File: config.mk
export PLATFORM = ihp-sg13g2
export DESIGN_NAME = meduram_rd_agent_flat
export DESIGN_NICKNAME = d
export VERILOG_FILES = /design/src/rtl/meduram_rd_agent_if.sv /design/src/rtl/meduram_rd_agent.sv /design/src/flat_wrapper.sv
export SDC_FILE = /design/constraint.sdc
export NUM_CORES = 1
export LEC_CHECK = 0
export BUFFER_PORTS_ARGS = -buffer_cell sg13g2_buf_4
export CAP_MARGIN = 10
export CORE_UTILIZATION = 30
export DETAILED_ROUTE_END_ITERATION = 10
export GPL_TIMING_DRIVEN = 0
export HOLD_SLACK_MARGIN = 0.03
export SYNTH_ARGS = -nofsm -noshare
export SYNTH_HDL_FRONTEND = slang
export SYNTH_SLANG_ARGS = --single-unit
File: constraint.sdc
create_clock -name aclk -period 1.12 [get_ports aclk]
set_input_delay 0.112 -clock aclk [delete_from_list [all_inputs] [get_ports aclk]]
set_output_delay 0.112 -clock aclk [all_outputs]
set_load 0.03 [all_outputs]
File: src/rtl/meduram_rd_agent_if.sv
// Request/response channel plus the core read-port wires of one meduram read agent.
// The master modport is the agent; the slave modport is the requester/core side.
interface meduram_rd_agent_if #(
    parameter int ADDR_WIDTH = 3,
    parameter int DATA_WIDTH = 8
);
    logic                  req_valid;
    logic                  req_ready;
    logic [ADDR_WIDTH-1:0] req_addr;
    logic                  rsp_valid;
    logic                  rsp_ready;
    logic [DATA_WIDTH-1:0] rsp_data;
    logic                  rsp_wrcol;
    logic                  rsp_err;
    logic                  rden;
    logic [ADDR_WIDTH-1:0] rdaddr;
    logic [DATA_WIDTH-1:0] rddata;
    logic [1:0]            rdcollision;

    modport master (
        input  req_valid, req_addr, rsp_ready, rddata, rdcollision,
        output req_ready, rsp_valid, rsp_data, rsp_wrcol, rsp_err, rden, rdaddr
    );

    modport slave (
        output req_valid, req_addr, rsp_ready, rddata, rdcollision,
        input  req_ready, rsp_valid, rsp_data, rsp_wrcol, rsp_err, rden, rdaddr
    );
endinterface

File: src/rtl/meduram_rd_agent.sv
// Read client for one meduram core read port: issues a single read per request,
// samples at the fixed core latency and retries reads that lost a read collision.
module meduram_rd_agent #(
    parameter int ADDR_WIDTH = 3,
    parameter int DATA_WIDTH = 8,
    parameter int RD_LATENCY = 1,
    parameter int AGENT_ID   = 1,
    parameter int MAX_RETRY  = 3
) (
    input  logic                 aclk,
    input  logic                 aresetn,
    meduram_rd_agent_if.master   bus
);

    localparam int               LAT_W        = $clog2(RD_LATENCY + 1);
    localparam logic [LAT_W-1:0] LAT_LOAD     = LAT_W'(RD_LATENCY);
    localparam logic [LAT_W-1:0] LAT_ONE      = LAT_W'(1);
    localparam logic [3:0]       RETRY_MAX    = 4'(MAX_RETRY);
    localparam logic             LOSES_RD_COL = (AGENT_ID == 2);

    typedef enum logic [2:0] {
        ST_IDLE    = 3'd0,
        ST_ISSUE   = 3'd1,
        ST_WAIT    = 3'd2,
        ST_BACKOFF = 3'd3,
        ST_RESP    = 3'd4
    } state_t;

    state_t                state_q;
    logic                  req_ready_q;
    logic                  rsp_valid_q;
    logic [DATA_WIDTH-1:0] rsp_data_q;
    logic                  rsp_wrcol_q;
    logic                  rsp_err_q;
    logic                  rden_q;
    logic [ADDR_WIDTH-1:0] rdaddr_q;
    logic [3:0]            retry_q;
    logic [3:0]            backoff_q;
    logic [LAT_W-1:0]      lat_q;

    logic                  lost_s;
    logic [3:0]            retry_d;

    // Only the second core read port can lose a read collision.
    assign lost_s  = LOSES_RD_COL && bus.rdcollision[1];
    assign retry_d = retry_q + 4'd1;

    // Request FSM with all outputs held in registers.
    always_ff @(posedge aclk or negedge aresetn) begin
        if (!aresetn) begin
            state_q     <= ST_IDLE;
            req_ready_q <= 1'b1;
            rsp_valid_q <= 1'b0;
            rsp_data_q  <= {DATA_WIDTH{1'b0}};
            rsp_wrcol_q <= 1'b0;
            rsp_err_q   <= 1'b0;
            rden_q      <= 1'b0;
            rdaddr_q    <= {ADDR_WIDTH{1'b0}};
            retry_q     <= 4'd0;
            backoff_q   <= 4'd0;
            lat_q       <= {LAT_W{1'b0}};
        end else begin
            case (state_q)
                ST_IDLE: begin
                    if (bus.req_valid) begin
                        rdaddr_q    <= bus.req_addr;
                        retry_q     <= 4'd0;
                        req_ready_q <= 1'b0;
                        rden_q      <= 1'b1;
                        state_q     <= ST_ISSUE;
                    end
                end
                ST_ISSUE: begin
                    rden_q  <= 1'b0;
                    lat_q   <= LAT_LOAD;
                    state_q <= ST_WAIT;
                end
                ST_WAIT: begin
                    lat_q <= lat_q - LAT_ONE;
                    if (lat_q == LAT_ONE) begin
                        // A lost read with retries left backs off for (retries) cycles.
                        if (lost_s && (retry_q < RETRY_MAX)) begin
                            retry_q   <= retry_d;
                            backoff_q <= retry_d;
                            state_q   <= ST_BACKOFF;
                        end else begin
                            rsp_data_q  <= bus.rddata;
                            rsp_wrcol_q <= bus.rdcollision[0];
                            rsp_err_q   <= lost_s;
                            rsp_valid_q <= 1'b1;
                            state_q     <= ST_RESP;
                        end
                    end
                end
                ST_BACKOFF: begin
                    if (backoff_q <= 4'd1) begin
                        rden_q  <= 1'b1;
                        state_q <= ST_ISSUE;
                    end else begin
                        backoff_q <= backoff_q - 4'd1;
                    end
                end
                ST_RESP: begin
                    if (bus.rsp_ready) begin
                        rsp_valid_q <= 1'b0;
                        req_ready_q <= 1'b1;
                        state_q     <= ST_IDLE;
                    end
                end
                default: begin
                    state_q     <= ST_IDLE;
                    req_ready_q <= 1'b1;
                    rsp_valid_q <= 1'b0;
                    rden_q      <= 1'b0;
                end
            endcase
        end
    end

    assign bus.req_ready = req_ready_q;
    assign bus.rsp_valid = rsp_valid_q;
    assign bus.rsp_data  = rsp_data_q;
    assign bus.rsp_wrcol = rsp_wrcol_q;
    assign bus.rsp_err   = rsp_err_q;
    assign bus.rden      = rden_q;
    assign bus.rdaddr    = rdaddr_q;

endmodule

File: src/flat_wrapper.sv
// flat-port wrapper written by rule: the top's interface ports become plain ports
module meduram_rd_agent_flat 
#(
    parameter int ADDR_WIDTH = 3,
    parameter int DATA_WIDTH = 8,
    parameter int RD_LATENCY = 1,
    parameter int AGENT_ID   = 1,
    parameter int MAX_RETRY  = 3
)
  (aclk, aresetn, bus_req_valid, bus_req_addr, bus_rsp_ready, bus_rddata, bus_rdcollision, bus_req_ready, bus_rsp_valid, bus_rsp_data, bus_rsp_wrcol, bus_rsp_err, bus_rden, bus_rdaddr);
  meduram_rd_agent_if #(.ADDR_WIDTH(ADDR_WIDTH), .DATA_WIDTH(DATA_WIDTH)) bus_i ();
  input  logic aclk;
  input  logic aresetn;
  input wire logic [$bits(bus_i.req_valid)-1:0] bus_req_valid;
  input wire logic [$bits(bus_i.req_addr)-1:0] bus_req_addr;
  input wire logic [$bits(bus_i.rsp_ready)-1:0] bus_rsp_ready;
  input wire logic [$bits(bus_i.rddata)-1:0] bus_rddata;
  input wire logic [$bits(bus_i.rdcollision)-1:0] bus_rdcollision;
  output wire logic [$bits(bus_i.req_ready)-1:0] bus_req_ready;
  output wire logic [$bits(bus_i.rsp_valid)-1:0] bus_rsp_valid;
  output wire logic [$bits(bus_i.rsp_data)-1:0] bus_rsp_data;
  output wire logic [$bits(bus_i.rsp_wrcol)-1:0] bus_rsp_wrcol;
  output wire logic [$bits(bus_i.rsp_err)-1:0] bus_rsp_err;
  output wire logic [$bits(bus_i.rden)-1:0] bus_rden;
  output wire logic [$bits(bus_i.rdaddr)-1:0] bus_rdaddr;
  assign bus_i.req_valid = bus_req_valid;
  assign bus_i.req_addr = bus_req_addr;
  assign bus_i.rsp_ready = bus_rsp_ready;
  assign bus_i.rddata = bus_rddata;
  assign bus_i.rdcollision = bus_rdcollision;
  assign bus_req_ready = bus_i.req_ready;
  assign bus_rsp_valid = bus_i.rsp_valid;
  assign bus_rsp_data = bus_i.rsp_data;
  assign bus_rsp_wrcol = bus_i.rsp_wrcol;
  assign bus_rsp_err = bus_i.rsp_err;
  assign bus_rden = bus_i.rden;
  assign bus_rdaddr = bus_i.rdaddr;
  meduram_rd_agent #(.ADDR_WIDTH(ADDR_WIDTH), .DATA_WIDTH(DATA_WIDTH), .RD_LATENCY(RD_LATENCY), .AGENT_ID(AGENT_ID), .MAX_RETRY(MAX_RETRY)) u_core (.aclk(aclk), .aresetn(aresetn), .bus(bus_i));
endmodule
==> After elaboration in Yosys (flattened, before gate mapping) <==
Index checks and enable logic that the tools add are counted.
{ "totals": {"register_bits": 23, "inputBits": 17, "out_inout_bits": 16, "wordCells": 51} }
{ "classes": {"n_addsub": 2, "order_cmp": 1, "eq_ne": 8, "muxes": 15, "n_bitwise": 4, "reduce_logical": 12} }
{ "ops": {"columns": ["operator", "n"], "rows": [
  ["3-bit case mux with 5 select lines", 1],
  ["3-bit 2-to-1 mux", 4],
  ["1-bit case mux with 3 select lines", 3],
  ["3-bit AND reduction", 3],
  ["3-bit by 2-bit equality test with 1-bit output (second input constant)", 2],
  ["1-bit 2-to-1 mux", 6],
  ["2-bit AND reduction", 3],
  ["3-bit OR reduction", 2],
  ["4-bit by 1-bit <= comparator with 1-bit output (second input constant)", 1],
  ["2-bit by 1-bit != test with 1-bit output (second input constant)", 2],
  ["2-bit != test (second input constant)", 2],
  ["1-bit NOT", 4],
  ["4-bit AND reduction", 1],
  ["4-bit by 1-bit subtractor with 4-bit output (second input constant)", 1],
  ["3-bit by 1-bit equality test with 1-bit output (second input constant)", 1],
  ["3-bit equality test (second input constant)", 1],
  ["3-bit logical NOT", 1],
  ["1-bit case mux with 2 select lines", 1],
  ["2-bit nonzero test", 1],
  ["2-bit OR reduction", 1],
  ["1-bit subtractor (second input constant)", 1]
]} }

==> Longest topological paths before layout <==
Gate-level depths: netlist of run 1.
{ "logic_depth": {"depth_word": 4, "depth_mapped": 5, "ltp_nobuf": 3} }

==> Worst setup path before layout of run 1 <==
No wires, ideal clock.
{ "synth_timing": {"path_kind": "reg-to-reg", "start": "reg u_core.state_q[1]", "end": "reg u_core.rsp_data_q[0], in the netlist u_core.bus.rsp_data[0]", "setup_time_ns": 0.122, "arrival_ns": 0.708, "required_ns": 0.998, "path_slack_ns": 0.289, "path_stages_with_launch": 6, "path_buffers": 2, "period_less_slack_ns": 0.831, "cell_sequence": "dfrbpq_1 -> buf_8 -> nand3b_1 -> nor2_2 -> buf_8 -> mux2_1"} }
{ "synth_via": {"elab_chain_len": 2} }
{ "synth_lines": {"columns": ["element", "line_no", "text"], "rows": [
  ["from (decl)", "meduram_rd_agent.sv:29", "state_t state_q;"],
  ["from (signal assigned)", "meduram_rd_agent.sv:51", "state_q <= ST_IDLE;"],
  ["from (signal assigned)", "meduram_rd_agent.sv:70", "state_q <= ST_ISSUE;"],
  ["from (signal assigned)", "meduram_rd_agent.sv:76", "state_q <= ST_WAIT;"],
  ["3-bit by 2-bit equality test with 1-bit output", "meduram_rd_agent.sv:63", "case (state_q)"],
  ["2-bit AND reduction (no line)", null, null],
  ["to (signal assigned)", "meduram_rd_agent.sv:54", "rsp_data_q <= {DATA_WIDTH{1'b0}};"],
  ["to (signal assigned)", "meduram_rd_agent.sv:87", "rsp_data_q <= bus.rddata;"],
  ["to (decl)", "meduram_rd_agent.sv:32", "logic [DATA_WIDTH-1:0] rsp_data_q;"]
]} }
Every way passes these cells.
A chain may end at the register's enable or synchronous reset.

==> Worst setup path in the final report of run 1 <==
{ "layout_timing": {"start": "reg u_core.state_q[2]", "end": "reg u_core.rsp_wrcol_q, in the netlist u_core.bus.rsp_wrcol"} }
{ "layout_via": {"elab_chain_len": 2} }
{ "layout_lines": {"columns": ["element", "line_no", "text"], "rows": [
  ["3-bit by 2-bit equality test with 1-bit output", "meduram_rd_agent.sv:63", null],
  ["2-bit AND reduction (no line)", null, null],
  ["to (signal assigned)", "meduram_rd_agent.sv:88", "rsp_wrcol_q <= bus.rdcollision[0];"],
  ["to (decl)", "meduram_rd_agent.sv:33", "logic rsp_wrcol_q;"]
]} }
Every way passes these cells.

==> impl_metrics.sql, run 1 <==
INSERT INTO impl_metrics (metric_group, metric, value, unit) VALUES
('grt', 'grt_remaining_overflow', '0', ''),
('sta', 'finClkSkew', '0.00456', 'ns'),
('die', 'top_level_pins', '33', ''),
('power', 'totalPowerFinal', '0.00323', 'W'),
('synth', 'synthesis.instances', '85', ''),
('die', 'chipHeight', '113', 'µm'),
('clock_network', 'cts.clk_slew.worst_paths', '0.04', 'ns'),
('placement', 'port_buffers', '30', ''),
('placement', 'dp_worst_setup_slack', '-0.0156', 'ns'),
('worst_hold_path', 'timing.hold.worst_endpoint', 'u_core.state_q[0]', ''),
('sta', 'hold_slack_final', '0.103', 'ns'),
('die', 'floorplan.rows', '20', ''),
('routing', 'drt-wirelength-per-cell', '23.7', 'µm'),
('critical_path', 'worst_setup_path_end_kind', 'flop', ''),
('die', 'die_w', '113', 'µm'),
('final_layout', 'layout.area.seq', '1130', 'µm²'),
('routing', 'ant_nets', '0', ''),
('die', 'core', '5880', 'µm²'),
('synth', 'synth.largest_area_cell', 'dfrbpq_1', ''),
('critical_path', 'worst-endpoint-arrival', '1.12', 'ns'),
('routing', 'drt_iter0_markers', '36', ''),
('synth', 'synthFlopType', 'dfrbpq_1', ''),
('sta', 'max_slew_margin', '0.910', ''),
('placement', 'post-dp-hpwl', '2.49', 'mm'),
('power', 'vdd_drop_max', '4.71', 'mV'),
('synth', 'syn-mean-instance-area', '21.6', 'µm²'),
('power', 'power.static_leakage', '234', 'nW'),
('sta', 'layout_min_cycle_time', '1.05', 'ns'),
('die', 'floorplan.die_area', '12800', 'µm²'),
('clock_network', 'clkLatencyLatePin', '0.19', 'ns'),
('final_layout', 'multiInputGateArea', '591', 'µm²'),
('synth', 'syn-cell-area', '1840', 'µm²'),
('synth', 'netlist.area_leader.share', '0.614', ''),
('die', 'initial_core_util', '0.312', ''),
('routing', 'drtPass1Iterations', '4', ''),
('synth', 'ys_ff_latch', '23', ''),
('synth', 'synth.cells.most_frequent', '23 x dfrbpq_1, 13 x mux2_1, 7 x nand2_1', ''),
('final_layout', 'drive_gt1_frac', '0.331', ''),
('critical_path', 'timing.reg2reg.worst_path_depth', '5', ''),
('final_layout', 'diodes_inserted', '0', ''),
('synth', 'synth.yosys.warnings', '1', ''),
('critical_path', 'reg2reg_start', 'u_core.state_q[2]', ''),
('critical_path', 'r2r_slack', '0.07', 'ns'),
('grt', 'global_route_wire_length_before_repair', '4.80', 'mm'),
('outcome', 'outcome', 'finished, final reports clean', ''),
('grt', 'track_usage', '0.0348', ''),
('critical_path', 'critPathMaxFanout', '8', ''),
('grt', 'grt_max_degree', '9', ''),
('worst_hold_path', 'worst_hold_path_stage_count', '3', ''),
('sta', 'worstMarginPinSlew', '0.225', 'ns'),
('synth', 'synth_cell_types', '20', ''),
('routing', 'dr_total_vias', '734', ''),
('worst_hold_path', 'worst_hold_startpoint', 'bus_req_valid', ''),
('synth', 'synth_most_common_cell', 'dfrbpq_1', ''),
('sta', 'maxClockFrequency', '0.956', 'GHz'),
('clock_network', 'clock_tree.root_cell', 'buf_4', ''),
('critical_path', 'worst-setup-path-type', 'flop to flop', ''),
('final_layout', 'area.growth.synth_to_final', '31.7', '%'),
('clock_network', 'clockBufferDepth', '2', ''),
('sta', 'maxSlewViolCount', '0', ''),
('clock_network', 'cts.sinks', '23', ''),
('clock_network', 'cts_buffers', '5', ''),
('grt', 'antenna_found_initial', '0', ''),
('clock_network', 'ctsHtreeMaxLevel', '2', ''),
('grt', 'grt_pass1_vias', '807', ''),
('flow_run', 'timing.max_cap.violations', '0', ''),
('synth', 'top_post_synthesis_cells_by_area', 'dfrbpq_1 61%, mux2_1 13%, buf_8 3.9%, o21ai_1 3.0%, nand2_1 2.8%', ''),
('clock_network', 'cts_tree', 'done', ''),
('critical_path', 'critical_path_required', '1.19', 'ns'),
('routing', 'drc', '0', ''),
('routing', 'detailed_route_wire_length', '3.08', 'mm');
## flip-flops by register name, summed over array words and instances, names as in the netlist
name	cells
u_core.bus.rsp_valid	1
u_core.bus.rsp_data	8
u_core.backoff_q	4
u_core.bus.rsp_wrcol	1
u_core.bus.rdaddr	3
u_core.bus.rden	1
u_core.bus.req_ready	1
u_core.lat_q	1
u_core.state_q	3
## cell usage in the layout, fill, tap and decap left out
cell type	instances
a22oi_1	2
nand2_1	7
buf_2	2
buf_4	35
nor3_1	3
nor2_2	1
buf_1	8
buf_8	3
o21ai_1	6
a21oi_1	5
nand3b_1	2
mux2_1	13
nor2_1	4
nand2_2	1
inv_1	7
xor2_1	1
nor2b_1	2
tielo	1
nand2b_1	1
nor4_1	2
dfrbpq_1	23
nor3_2	1
## critical path, stage by stage (launching register included)
cell and delay, ns:
dfrbpq_1 0.25, nand3b_1 0.18, nor2_2 0.09, buf_8 0.09, buf_2 0.13, mux2_1 0.18
## stage by stage
stage | util | cells | cell area [µm²]
after floorplan | - | 85 | 1840
after global placement | 0.386 | 115 | 2270
after detailed placement | 0.395 | 122 | 2320
after CTS | 0.409 | 128 | 2400
after global routing | 0.411 | 130 | 2420
final | 0.411 | 130 | 2420
## area by class of cell
cell class	count	share of cell area
Buffer	4	0.0323
Clock buffer	5	0.0300
Clock inverter	1	0.00225
Inverter	6	0.0135
Multi-Input combinational cell	51	0.245
Sequential cell	23	0.466
Tie cell	1	0.00300
Timing Repair Buffer	39	0.209
## routing by layer
metal | global-route usage | share of wire | vias up
Metal3 | 0.0616 | 0.50 | 4
Metal1 | - | - | 399
Metal4 | 0 | 0.0016 | 0
Metal5 | 0 | 0 | -
Metal2 | 0.0795 | 0.50 | 331
## worst max-delay path by stage
stage | start | end | slack (ns) | cells past startpoint
finish | u_core.state_q[2] | u_core.bus.rsp_wrcol | 0.07 | 5
global route | u_core.state_q[2] | u_core.bus.rsp_data[4] | 0.01 | 5
CTS | u_core.state_q[2] | u_core.bus.rsp_data[4] | 0.05 | 5
detailed placement | u_core.state_q[2] | u_core.bus.rsp_data[4] | -0.02 | 5
global placement | u_core.state_q[2] | u_core.bus.rsp_data[0] | 0.23 | 4
floorplan | u_core.state_q[1] | u_core.bus.rsp_data[0] | 0.29 | 5
## cell families after synthesis
kind of cell / after synthesis / share of synthesized area
and+or+nand+nor: 24 / 0.120
xor gates and xnor gates: 1 / 0.00791
other: 1 / 0.00395
DFF: 23 / 0.614
buffers and inverters: 10 / 0.0603
AOI/OAI and AO/OA: 13 / 0.0662
muxes: 13 / 0.128
## report_power, final
part | switching (W) | total (W) | internal, W
clock | 0.000167 | 0.000334 | 0.000167
sequential | 0.000132 | 0.00170 | 0.00157
combinational | 0.000572 | 0.00120 | 0.000629
## timing repair
item	in CTS	in global routing
setup endpoints to repair	8	9
cloned	0	0
gates resized for setup	1	0
hold endpoints to repair	0	0
pin swaps	0	1
setup buffers	0	2
hold buffers	0	0
Power figures use the tool's default switching activity.
==> run 2: changes to the inputs <==
--- a/config.mk
+++ b/config.mk
@@ -5,12 +5,13 @@
 export SDC_FILE = /design/constraint.sdc
 export NUM_CORES = 1
 export LEC_CHECK = 0
-export BUFFER_PORTS_ARGS = -buffer_cell sg13g2_buf_4
+export BUFFER_PORTS_ARGS = -buffer_cell sg13g2_buf_2
 export CAP_MARGIN = 10
 export CORE_UTILIZATION = 30
 export DETAILED_ROUTE_END_ITERATION = 10
 export GPL_TIMING_DRIVEN = 0
 export HOLD_SLACK_MARGIN = 0.03
+export PLACE_DENSITY = 0.58
 export SYNTH_ARGS = -nofsm -noshare
 export SYNTH_HDL_FRONTEND = slang
 export SYNTH_SLANG_ARGS = --single-unit
==> run 2 against run 1 <==
Net effect: first-iteration DRC count down 2.8%; sequential power about the same; clock-buffer cell count unchanged; sequential share of layout area up 3.5 points; register-to-register slack about the same; non-clock buffer count unchanged; critical path type unchanged; critical endpoint is now u_core.backoff_q[2]; largest cell class unchanged; largest power group unchanged; highest routed layer unchanged.
==> impl_metrics.sql, run 2 (synthesized netlist as in run 1, its figures left out) <==
INSERT INTO impl_metrics (metric_group, metric, value, unit) VALUES
('outcome', 'outcome', 'finished, final reports clean', ''),
('sta', 'fin_tns_setup', '0', 'ns'),
('final_layout', 'largest_register_ff_count', '8', ''),
('sta', 'max_slew_margin', '0.902', ''),
('clock_network', 'clock_tree.root_cell', 'buf_4', ''),
('sta', 'hold_viol_final', '0', ''),
('critical_path', 'critPathMaxFanout', '8', ''),
('clock_network', 'cts_tree', 'done', ''),
('clock_network', 'ctsHtreeMaxLevel', '2', ''),
('clock_network', 'cts.clk_slew.worst_paths', '0.04', 'ns'),
('clock_network', 'clockBufferDepth', '2', ''),
('critical_path', 'reg2reg_start', 'u_core.state_q[0]', ''),
('clock_network', 'cts_buffers', '5', ''),
('power', 'vdd_drop_max', '5.64', 'mV'),
('routing', 'detailed_route_wire_length', '3.21', 'mm'),
('die', 'floorplan.die_area', '12800', 'µm²'),
('sta', 'hold_slack_final', '0.109', 'ns'),
('final_layout', 'highest_count_cells_in_the_layout_ignoring_fill_and_taps', '31 x buf_2, 22 x dfrbpq_1, 13 x mux2_1, 9 x buf_1', ''),
('routing', 'dr_total_vias', '731', ''),
('routing', 'wl_metal3', '1.64', 'mm'),
('final_layout', 'final_util', '0.384', ''),
('final_layout', 'drive_gt1_frac', '0.331', ''),
('grt', 'grt_pass1_vias', '804', ''),
('die', 'core', '5880', 'µm²'),
('sta', 'worstMarginPinSlew', '0.245', 'ns'),
('grt', 'grt_max_degree', '9', ''),
('routing', 'drc', '0', ''),
('routing', 'detailed_route_vias_per_instance', '5.62', ''),
('sta', 'layout_min_cycle_time', '1.05', 'ns'),
('final_layout', 'layout_commonest_cell', 'buf_2', ''),
('critical_path', 'worst_setup_path_end_kind', 'flop', ''),
('grt', 'globalRoutemetal3Util', '0.0642', ''),
('power', 'power.static_leakage', '239', 'nW'),
('worst_hold_path', 'worst_hold_path_stage_count', '2', ''),
('clock_network', 'clkLatencyLatePin', '0.19', 'ns'),
('grt', 'globalRoutemetal2Util', '0.0787', ''),
('placement', 'post-dp-hpwl', '2.50', 'mm'),
('critical_path', 'critical_path_required', '1.20', 'ns'),
('final_layout', 'diodes_inserted', '0', ''),
('grt', 'track_usage', '0.0354', ''),
('final_layout', 'final.fill_count', '371', ''),
('placement', 'routabilityCongestion', '0.474', ''),
('routing', 'routed-wl-metal4', '28', 'µm'),
('sta', 'maxSlewViolCount', '0', ''),
('sta', 'maxClockFrequency', '0.950', 'GHz'),
('grt', 'global_route_wire_length_before_repair', '4.82', 'mm'),
('die', 'top_level_pins', '33', ''),
('placement', 'port_buffers', '30', ''),
('grt', 'gr-max-usage-layer', 'Metal2', ''),
('critical_path', 'critical_path_buf_inv_count', '2', ''),
('die', 'initial_core_util', '0.312', ''),
('worst_hold_path', 'hold_class', 'input pin to flop', ''),
('sta', 'finalSetupViolations', '0', ''),
('routing', 'wl_metal2', '1.54', 'mm'),
('power', 'power-per-cell-area', '1380', 'nW/µm²'),
('grt', 'antenna_found_initial', '0', ''),
('critical_path', 'worst-endpoint-arrival', '1.13', 'ns'),
('critical_path', 'cp_cell_sequence', 'buf_8 -> buf_1 -> nand3b_1 -> nor3_2 -> mux2_1', ''),
('critical_path', 'cp-start-kind', 'flop', ''),
('grt', 'grt_remaining_overflow', '0', ''),
('critical_path', 'slowest_stage', 'nand3b_1', ''),
('final_layout', 'design.final.nets', '148', ''),
('die', 'die_w', '113', 'µm'),
('routing', 'drt-wirelength-per-cell', '24.7', 'µm'),
('final_layout', 'area.growth.synth_to_final', '22.8', '%'),
('clock_network', 'cts.sinks', '23', ''),
('critical_path', 'worst-setup-path-type', 'flop to flop', ''),
('sta', 'fanout_violations', '0', ''),
('grt', 'grt_use_metal4', '0', ''),
('die', 'floorplan.rows', '20', ''),
('worst_hold_path', 'worst_hold_startpoint', 'bus_req_addr[2]', ''),
('routing', 'ant_nets', '0', ''),
('routing', 'drt_iter0_markers', '35', ''),
('flow_run', 'timing.max_cap.violations', '0', ''),
('die', 'chipHeight', '113', 'µm'),
('routing', 'drtPass1Iterations', '3', ''),
('critical_path', 'path_delay_family', 'simple AND/OR/NAND/NOR gates', ''),
('sta', 'min_period_over_period', '0.940', ''),
('critical_path', 'critical_path.max_stage_delay', '0.20', 'ns'),
('sta', 'finClkSkew', '0.00271', 'ns'),
('die', 'inserted_tap_cell_count', '0', ''),
('critical_path', 'timing.reg2reg.worst_path_depth', '5', ''),
('critical_path', 'critical_path_stages', '5', ''),
('critical_path', 'critical_path.startpoint', 'u_core.state_q[0]', '');
[run 2: cell count changes in the layout (fill, tap and decap cells not counted)]
cell,previous run,this run
buf_2,2,31
dfrbpq_1,23,22
buf_1,8,9
dfrbpq_2,0,1
buf_4,35,5
[run 2: repair_timing]
action,4_1_cts,5_1_grt
pin swaps,0,1
hold buffers,0,0
setup buffers,0,2
endpoints found under the setup margin,8,9
gates resized for setup,1,1
[run 2: metal layers]
metal,up-vias,share of wire
Metal5,-,0
Metal4,0,0.0087
Metal3,2,0.51
Metal2,330,0.48
Metal1,399,-
[run 2: report_power, final]
group / internal [W] / switching (W)
sequential: 0.00157 / 0.000121
clock: 0.000167 / 0.000174
combinational: 0.000508 / 0.000568
[run 2: final cells by class]
class                   instances  area (µm²)  area share
multi-input cells              51         591       0.262
flip-flops and latches         23        1130       0.500
plain buffers                   4        78.0      0.0346
repair buffers                 39         339       0.150
inverters                       6        32.7      0.0145
clock buffers                   5        72.6      0.0322
clock inverters                 1        5.44     0.00241
tie cells                       1        7.26     0.00322
[run 2: path summary, 6_finish.rpt]
kind                                        end  slack (ns)
setup / recovery            u_core.backoff_q[2]        0.07
hold / removal             u_core.bus.rdaddr[2]        0.11
setup reg to reg            u_core.backoff_q[2]        0.07
hold reg to reg             u_core.backoff_q[3]        0.31
max in group asynchronous     u_core.state_q[1]        0.59
min in group asynchronous       u_core.bus.rden        0.22
[run 2: stage by stage]
| stage | instances | power [W] | setup WS (ns) | area [µm²] |
|---|---|---|---|---|
| after detailed placement | 122 | 0.00278 | -0.0170 | 2160 |
| after global routing | 130 | 0.00327 | -0.00163 | 2260 |
| after global placement | 115 | 0.00275 | 0.219 | 2110 |
| after floorplan | 85 | 0.00243 | 0.289 | 1840 |
| after CTS | 128 | 0.00313 | 0.0434 | 2240 |
| final | 130 | 0.00311 | 0.0670 | 2260 |
[run 2: worst register-to-register path, stage by stage, from the launching register on]
cell and delay, ns:
dfrbpq_1 0.19, buf_8 0.07, buf_1 0.15, nand3b_1 0.20, nor3_2 0.14, mux2_1 0.18
